## src/rtl/cmu_multiphase.sv

```systemverilog
// cmu_multiphase
//   Clock-management unit. Divides clk_i into frames of NUM_PHASES
//   non-overlapping one-cycle phase enables, each slot lasting P cycles.
//   A new slot length is held pending and takes effect only at a frame
//   boundary (FB), or at once while halted. Unmasked interrupts or step mode
//   halt the sequencer, but only at a frame boundary. Step mode then runs one
//   whole frame per step_i pulse. Completed frames are counted.
//
// Ports
//   clk_i          in   1           system clock
//   clear_i        in   1           synchronous active-high reset
//   period_i       in   PERIOD_W    requested slot length (values below 2 become 2)
//   period_load_i  in   1           capture period_i as the pending slot length
//   intr_i         in   NUM_INTR    interrupt requests (level)
//   intr_mask_i    in   NUM_INTR    1 = ignore the matching intr_i bit
//   step_mode_i    in   1           1 = halt and advance only on step_i
//   step_i         in   1           run exactly one frame while halted
//   phi_o          out  NUM_PHASES  one-hot-or-zero phase enables
//   halted_o       out  1           sequencer frozen in HALT
//   frame_cnt_o    out  CNT_W       completed frames, wraps
//   clk_o          out  1           clk_i forwarded
//   clear_o        out  1           clear_i forwarded
//
// state | meaning
// ------+---------------------------------------------------------------
// RUN   | free-running; frames repeat
// DRAIN | halt requested; finish the current frame, then HALT
// HALT  | frozen at the frame start; no phase enables
// STEP  | run exactly one frame, then HALT (or RUN if nothing holds it)

module cmu_multiphase #(
    parameter int NUM_PHASES     = 2,
    parameter int PERIOD_W       = 4,
    parameter int DEFAULT_PERIOD = 2,
    parameter int NUM_INTR       = 2,
    parameter int CNT_W          = 16
) (
    input  logic                  clk_i,
    input  logic                  clear_i,
    input  logic [PERIOD_W-1:0]   period_i,
    input  logic                  period_load_i,
    input  logic [NUM_INTR-1:0]   intr_i,
    input  logic [NUM_INTR-1:0]   intr_mask_i,
    input  logic                  step_mode_i,
    input  logic                  step_i,
    output logic [NUM_PHASES-1:0] phi_o,
    output logic                  halted_o,
    output logic [CNT_W-1:0]      frame_cnt_o,
    output logic                  clk_o,
    output logic                  clear_o
);

    localparam int PH_W = (NUM_PHASES > 1) ? $clog2(NUM_PHASES) : 1;
    localparam logic [PH_W-1:0]     PH_LAST   = PH_W'(NUM_PHASES - 1);
    localparam logic [PERIOD_W-1:0] P_MIN     = PERIOD_W'(2);
    localparam logic [PERIOD_W-1:0] P_DEFAULT = PERIOD_W'(DEFAULT_PERIOD);

    typedef enum logic [1:0] {
        S_RUN   = 2'd0,
        S_DRAIN = 2'd1,
        S_HALT  = 2'd2,
        S_STEP  = 2'd3
    } state_t;

    state_t              state;
    logic [PERIOD_W-1:0] tick;
    logic [PERIOD_W-1:0] period;
    logic [PERIOD_W-1:0] pend_period;
    logic                pend_vld;
    logic [PH_W-1:0]     ph;
    logic [CNT_W-1:0]    frame_cnt;

    logic                advancing;
    logic                slot_end;
    logic                fb;
    logic                intr_act;
    logic [PERIOD_W-1:0] load_val;

    assign advancing = (state != S_HALT);
    assign slot_end  = (tick == period - PERIOD_W'(1));
    assign fb        = advancing && slot_end && (ph == PH_LAST);
    assign intr_act  = |(intr_i & ~intr_mask_i);
    assign load_val  = (period_i < P_MIN) ? P_MIN : period_i;

    // Decoded from registers only, so no pulse can appear in the cycle
    // after a clear edge.
    always_comb begin
        phi_o = '0;
        if (advancing && slot_end) begin
            phi_o[ph] = 1'b1;
        end
    end

    always_ff @(posedge clk_i) begin
        if (clear_i) begin
            state       <= S_RUN;
            tick        <= '0;
            ph          <= '0;
            period      <= P_DEFAULT;
            pend_period <= P_DEFAULT;
            pend_vld    <= 1'b0;
            frame_cnt   <= '0;
        end else begin
            case (state)
                S_RUN: begin
                    if (intr_act || step_mode_i) begin
                        state <= fb ? S_HALT : S_DRAIN;
                    end
                end
                S_DRAIN: begin
                    if (fb) begin
                        state <= S_HALT;
                    end
                end
                S_HALT: begin
                    if (!intr_act && !step_mode_i) begin
                        state <= S_RUN;
                    end else if (step_mode_i && step_i && !intr_act) begin
                        state <= S_STEP;
                    end
                end
                S_STEP: begin
                    if (fb) begin
                        state <= (!step_mode_i && !intr_act) ? S_RUN : S_HALT;
                    end
                end
                default: state <= S_RUN;
            endcase

            if (advancing) begin
                if (slot_end) begin
                    tick <= '0;
                    ph   <= (ph == PH_LAST) ? '0 : ph + PH_W'(1);
                end else begin
                    tick <= tick + PERIOD_W'(1);
                end
            end else begin
                tick <= '0;
                ph   <= '0;
            end

            if (fb) begin
                frame_cnt <= frame_cnt + CNT_W'(1);
            end

            // Apply the previously pending length first. A load in the same
            // cycle then overwrites the pending slot, so it waits for the
            // next boundary.
            if (pend_vld && (fb || state == S_HALT)) begin
                period   <= pend_period;
                pend_vld <= 1'b0;
            end
            if (period_load_i) begin
                pend_period <= load_val;
                pend_vld    <= 1'b1;
            end
        end
    end

    assign halted_o    = (state == S_HALT);
    assign frame_cnt_o = frame_cnt;
    assign clk_o       = clk_i;
    assign clear_o     = clear_i;

endmodule

```

## config.mk

```make
export PLATFORM = asap7
export DESIGN_NAME = cmu_multiphase
export DESIGN_NICKNAME = d
export VERILOG_FILES = /design/src/rtl/cmu_multiphase.sv
export SDC_FILE = /design/constraint.sdc
export NUM_CORES = 1
export LEC_CHECK = 0
export BUFFER_PORTS_ARGS = -buffer_cell BUFx2_ASAP7_75t_R
export CORE_MARGIN = 1
export CORE_UTILIZATION = 25
export CORNER = BC
export DETAILED_ROUTE_END_ITERATION = 7
export GPL_TIMING_DRIVEN = 0
export PLACE_DENSITY_LB_ADDON = 0.2
export SYNTH_ARGS = -nofsm -noshare
export SYNTH_HDL_FRONTEND = slang
export SYNTH_SLANG_ARGS = --single-unit
```

## constraint.sdc

```tcl
# times in ps, capacitances in fF
create_clock -name clk_i -period 270 [get_ports clk_i]
set_input_delay 54 -clock clk_i [delete_from_list [all_inputs] [get_ports clk_i]]
set_output_delay 54 -clock clk_i [all_outputs]
set_load 5 [all_outputs]
```

## asap7_excerpts/config.mk

```make
# Some lines of asap7/config.mk
# The design's config.mk overrides what is set with ?=.
export DONT_USE_CELLS          = *x1p*_ASAP7* *xp*_ASAP7*
export DONT_USE_CELLS          += SDF* ICG*
export PLACE_DENSITY ?= 0.60
export MIN_ROUTING_LAYER       ?= M2
export MIN_CLK_ROUTING_LAYER   ?= M4
export MAX_ROUTING_LAYER       ?= M7
```

## asap7_excerpts/tech.lef

```lef
# Some lines of asap7/lef/asap7_tech_1x_201209.lef
LAYER M2
  TYPE ROUTING ;
  DIRECTION HORIZONTAL ;
  WIDTH 0.018 ;
  PITCH 0.045 0.036 ;
END M2
LAYER M3
  TYPE ROUTING ;
  DIRECTION VERTICAL ;
  PITCH 0.036 ;
  WIDTH 0.018 ;
END M3
LAYER M4
  TYPE ROUTING ;
  DIRECTION HORIZONTAL ;
  PITCH 0.048 ;
  WIDTH 0.024 ;
END M4
LAYER M5
  TYPE ROUTING ;
  DIRECTION VERTICAL ;
  PITCH 0.048 ;
  WIDTH 0.024 ;
END M5
LAYER M6
  TYPE ROUTING ;
  DIRECTION HORIZONTAL ;
  PITCH 0.064 ;
  WIDTH 0.032 ;
END M6
LAYER M7
  TYPE ROUTING ;
  DIRECTION VERTICAL ;
  PITCH 0.064 ;
  WIDTH 0.032 ;
  TYPE ROUTING ;
  DIRECTION VERTICAL ;
END M7
# Some lines of asap7/lef/asap7sc7p5t_28_R_1x_220121a.lef
SITE asap7sc7p5t
  CLASS CORE ;
  SIZE 0.054 BY 0.270 ;
END asap7sc7p5t
```

## asap7_excerpts/setRC.tcl

```tcl
# Some lines of asap7/setRC.tcl
# Resistance in kohm and capacitance in fF, per um of wire. Final timing uses extracted values instead.
set_layer_rc -layer M2 -resistance 4.62311E-02 -capacitance 1.84542E-01
set_layer_rc -layer M3 -resistance 3.63251E-02 -capacitance 1.53955E-01
set_layer_rc -layer M4 -resistance 2.03083E-02 -capacitance 1.89434E-01
set_layer_rc -layer M5 -resistance 1.93005E-02 -capacitance 1.71593E-01
set_layer_rc -layer M6 -resistance 1.18619E-02 -capacitance 1.76146E-01
set_layer_rc -layer M7 -resistance 1.25311E-02 -capacitance 1.47030E-01
set_wire_rc -signal -resistance 3.23151E-02 -capacitance 1.73323E-01
set_wire_rc -clock -resistance 5.13971E-02 -capacitance 1.44549E-01
```

## asap7_excerpts/cells.lib

```liberty
/* An excerpt, not the whole library; the values are those that the flow read. Cells: for some kinds
   of gate, the type with the most instances after synthesis. The tables are samples, cut to their
   first index points. All files have the units and conditions of the first. Everything else is left
   out. */
/* asap7/lib/NLDM/asap7sc7p5t_INVBUF_RVT_FF_nldm_220122.lib.gz */
library (asap7sc7p5t_INVBUF_RVT_FF_nldm_211120) {
  delay_model : table_lookup;
  capacitive_load_unit (1,ff);
  leakage_power_unit : "1pW";
  time_unit : "1ps";
  voltage_unit : "1V";
  input_threshold_pct_fall : 50;
  input_threshold_pct_rise : 50;
  nom_temperature : 0;
  nom_voltage : 0.77;
  output_threshold_pct_fall : 50;
  output_threshold_pct_rise : 50;
  slew_lower_threshold_pct_fall : 10;
  slew_lower_threshold_pct_rise : 10;
  slew_upper_threshold_pct_fall : 90;
  slew_upper_threshold_pct_rise : 90;
  operating_conditions (PVT_0P77V_0C) {
    process : 1;
    temperature : 0;
    voltage : 0.77;
  }
  power_lut_template (power_template_7x7_x1) {
    variable_1 : input_transition_time;
    variable_2 : total_output_net_capacitance;
  }
  cell (INVx1_ASAP7_75t_R) {
    area : 0.04374;
    leakage_power () {
      value : 32.6162;
    }
    pin (Y) {
      direction : output;
      function : "!A";
      max_capacitance : 46.08;
      internal_power () {
        related_pin : "A";
        rise_power (power_template_7x7_x1) {
          index_1 ("5, 10");
          index_2 ("0.72, 1.44");
          values ( \
            "0.156114, 0.160783", \
            "0.150311, 0.153121" \
          );
        }
      }
    }
    pin (A) {
      direction : input;
      capacitance : 0.683716;
      rise_capacitance : 0.683678;
      fall_capacitance : 0.683716;
    }
  }
}
/* asap7/lib/NLDM/asap7sc7p5t_OA_RVT_FF_nldm_211120.lib.gz */
library (asap7sc7p5t_OA_RVT_FF_nldm_211120) {
  cell (OA211x2_ASAP7_75t_R) {
    area : 0.11664;
    leakage_power () {
      value : 109.87;
    }
    pin (Y) {
      direction : output;
      function : "(A1 * B * C) + (A2 * B * C)";
      max_capacitance : 92.16;
    }
    pin (A1) {
      direction : input;
      capacitance : 0.541166;
      rise_capacitance : 0.536639;
      fall_capacitance : 0.541166;
    }
    pin (A2) {
      direction : input;
      capacitance : 0.570419;
      rise_capacitance : 0.570067;
      fall_capacitance : 0.570419;
    }
    pin (B) {
      direction : input;
      capacitance : 0.437017;
      rise_capacitance : 0.437017;
      fall_capacitance : 0.430291;
    }
    pin (C) {
      direction : input;
      capacitance : 0.447261;
      rise_capacitance : 0.447261;
      fall_capacitance : 0.439142;
    }
  }
}
/* asap7/lib/NLDM/asap7sc7p5t_SEQ_RVT_FF_nldm_220123.lib */
library (asap7sc7p5t_SEQ_RVT_FF_nldm_220123) {
  power_lut_template (passive_power_template_7x1) {
    variable_1 : input_transition_time;
  }
  cell (DFFHQNx1_ASAP7_75t_R) {
    area : 0.2916;
    leakage_power () {
      value : 150.698;
    }
    pin (QN) {
      direction : output;
      function : "IQN";
      max_capacitance : 46.08;
    }
    pin (CLK) {
      direction : input;
      capacitance : 0.52201;
      rise_capacitance : 0.517449;
      fall_capacitance : 0.52201;
      internal_power () {
        when : "(!D * !QN)";
        fall_power (passive_power_template_7x1) {
          index_1 ("5, 10");
          values ( \
            "0.729938, 0.724046" \
          );
        }
      }
    }
    pin (D) {
      direction : input;
      capacitance : 0.62135;
      rise_capacitance : 0.62135;
      fall_capacitance : 0.619256;
    }
    ff (IQN,IQNN) {
      clocked_on : "CLK";
      next_state : "!D";
    }
  }
}
```

## The excerpt's cells in the synthesized netlist

Instances and area:

| cell | number | area (um2) |
|---|---|---|
| DFFHQNx1 | 32 | 9.331 |
| INVx1 | 32 | 1.400 |
| OA211x2 | 12 | 1.400 |
| other types (37) | 128 | 14.565 |
| all cells | 204 | 26.696 |

==> metrics.md <==
| Metric | Value |
|---|---|
| Total wire length | `537 um` |
| Critical-path cell list | `AND3x1 > XOR2x2 > OA211x2 > BUFx6f > AND3x1 > BUFx3` |
| Reg2reg setup slack | `62 ps` |
| Worst-path fanout max | `5` |
| Die Span Y | `12.33 um` |
| Arr. time, crit path | `230 ps` |
| Pwr Density | `18,920 nW/um2` |
| DR WL/cell | `1.617 um` |
| M2 WL | `236 um` |
| Skew-Pair Late Insertion Delay | `50 ps` |
| Yosys reg bits | `32` |
| Most used cell, CP | `AND3x1` |
| IO buf count | `33` |
| Critical path endpoint category | `output port` |
| Via Count | `1,960` |
| Setup Viol. Count Final | `2` |
| Avg Inst Size Synth | `0.1309 um2` |
| Post-route cell area | `33.50 um2` |
| Gpl congestion | `0.4983` |
| Final TNS setup | `-17.27 ps` |
| Failing checks | `setup timing` |
| M4 WL | `38 um` |
| Area grow syn2layout | `25.50%` |
| Synth area leader | `DFFHQNx1` |
| I/O pins | `34` |
| Final Skew | `3.747 ps` |
| Syn Nets | `217` |
| Final Hold Viols | `0` |
| M3 wire length | `238 um` |
| Post-synthesis sequential area ratio | `0.3495` |
| Synthesized cell area | `26.70 um2` |
| Hold path start | `period_load_i` |
| Iter 0 DRT Violations | `36` |
| Fmax | `3522 MHz` |
| Largest net degree at the start of global routing | `11` |
| Ys flop type | `DFFHQNx1` |
| Initial Util | `0.2605` |
| DR DRC count | `0` |
| RSZ-0062 raised after global routing | `true` |
| Hold Crit Class | `in2reg` |
| Routed Antenna Nets | `0` |
| Slew margin rel. | `0.8308` |
| CP Launch Point | `period[1]` |
| Max IR drop VDD | `4.002 mV` |
| Slowest-stage cell, CP | `DFFHQNx2` |
| Max cap viols | `0` |
| Tmin final | `283.9 ps` |
| Worst setup SP type | `flop` |
| Tot GR Track Use | `0.04552` |
| Worst r2r src | `period[1]` |
| Number of global-route vias before repair | `1,965` |
| Slowest Stage Delay on Critical Path | `54 ps` |
| First-pass GRT wire length | `865 um` |
| FP Rows | `37` |
| Die Wd | `12.33 um` |
| Least-Margin Pin Slew | `54.14 ps` |
| Post-route setup slack | `-13.92 ps` |
| Max Slew Vio Count | `0` |
| Grt total ovfl | `0` |
| DRT Pass-1 Iters | `3` |
| DP Area | `31.26 um2` |
| Final net count | `270` |
| Distinct cells, synth | `40` |
| Cells after synthesis | `204` |
| Core Box Area | `102.5 um2` |
| Fill cells | `520` |
| Worst Path Buf+Inv | `2` |
| Vias per cell | `5.904` |
| Total die area | `152.1 um2` |
| Post-cts hold buffer count | `0` |
| Clk slew on worst S/H paths | `22 ps` |
| Final period util | `1.052` |
| Ant diodes | `0` |
| WP data required | `216 ps` |
| Critical path class | `reg2out` |
| CTS tree | `done` |
| Top cells by area, synth | `DFFHQNx1 35%, INVx1 5.2%, OA211x2 5.2%` |
| Synthesis Warnings | `1` |
| Final HPWL DP | `399.9 um` |
| Status | `finished, violations left` |
| Yosys top cell area share | `0.3495` |
| Asr flop ratio synth | `0` |
| Top delay family on crit path | `flip-flops` |
| Share of cells above drive strength 1 | `0.4535` |
| Leak | `21.24 nW` |
per-layer routing:
layer  vias to the layer above  global-route usage  share of wire
M1                         814                   -              -
M2                        1042              0.1005           0.44
M3                          74             0.08100           0.44
M4                          26             0.01825          0.071
M5                           2             0.02460          0.041
M6                           2           0.0008319         0.0019
M7                           -           0.0007634              0
cells by family (layout without fill, tap and decap cells):
family | Yosys count | count (layout) | share of synthesized area
buf+inv | 44 | 98 | 0.09011
flops | 32 | 32 | 0.3495
simple gates | 69 | 69 | 0.2447
xor+xnor | 11 | 11 | 0.06772
compound gates | 48 | 48 | 0.2480
path summary, 6_finish.rpt:
kind / endpoint / cells past startpoint
min reg2reg: frame_cnt_o[14] / 1
min: pend_vld / 2
max reg2reg: frame_cnt_o[1] / 7
max: phi_o[0] / 6
registers in the layout (all words and copies together) (netlist names):
signal / cells
pend_period: 4
tick: 4
state: 2
period: 4
frame_cnt_o: 16
pend_vld: 1
ph: 1
layout by cell type (no fill, tap or decap), types with 5 or more instances in the layout:
cell	n
AND2x2	6
AND3x1	11
AO21x1	7
AO221x1	5
BUFx2	44
BUFx3	13
DFFHQNx1	29
INVx1	32
NAND2x1	7
NOR2x1	8
OA211x2	12
OAI21x1	6
OR2x2	8
OR3x1	11
OR5x1	7
per-stage QoR:
step,std cells,power [mW],util,hold slack [ps],setup WS [ps]
4_1_cts,330,0.6389,0.3256,18.41,-21.10
5_1_grt,332,0.6530,0.3269,17.73,-20.50
3_5_place_dp,311,0.4501,0.3050,43.01,11.08
6_report,332,0.6340,0.3269,19.50,-13.92
2_1_floorplan,204,0.4133,-,41.36,34.34
3_3_place_gp,311,0.4505,0.3050,43.29,10.13
synth_stat cells, drive strengths merged (2+ instances only):
library cell	n
INV	35
BUF	9
AOI211	4
AND5	2
OAI21	6
OR3	12
AO221	5
AND4	3
XOR2	5
OR2	9
NOR2	8
OR5	7
OA21	2
AO21	9
AND2	7
XNOR2	6
OA211	12
DFFHQN	32
AND3	11
AO31	3
AOI221	2
NAND2	8
AO211	2
area by class of cell:
type / instances / area, um2 / area share
Sequential cell: 32 / 9.375 / 0.2798
Tap cell: 74 / 2.158 / 0.06440
Multi-Input combinational cell: 128 / 15.02 / 0.4482
Buffer: 7 / 0.5686 / 0.01697
Clock buffer: 12 / 1.239 / 0.03699
Timing Repair Buffer: 44 / 3.528 / 0.1053
Inverter: 35 / 1.618 / 0.04830
report_power, final:
part	internal, mW	switching (mW)	total (mW)
clock network	0.108	0.0830	0.191
logic	0.108	0.111	0.220
registers	0.204	0.0192	0.223
repair_timing:
action,CTS,global route
resized for setup,9,1
setup buffers,9,3
pin swaps,4,3
endpoints found under the setup margin,2,2
endpoints found under the hold margin,0,0
Power figures use the tool's default switching activity.
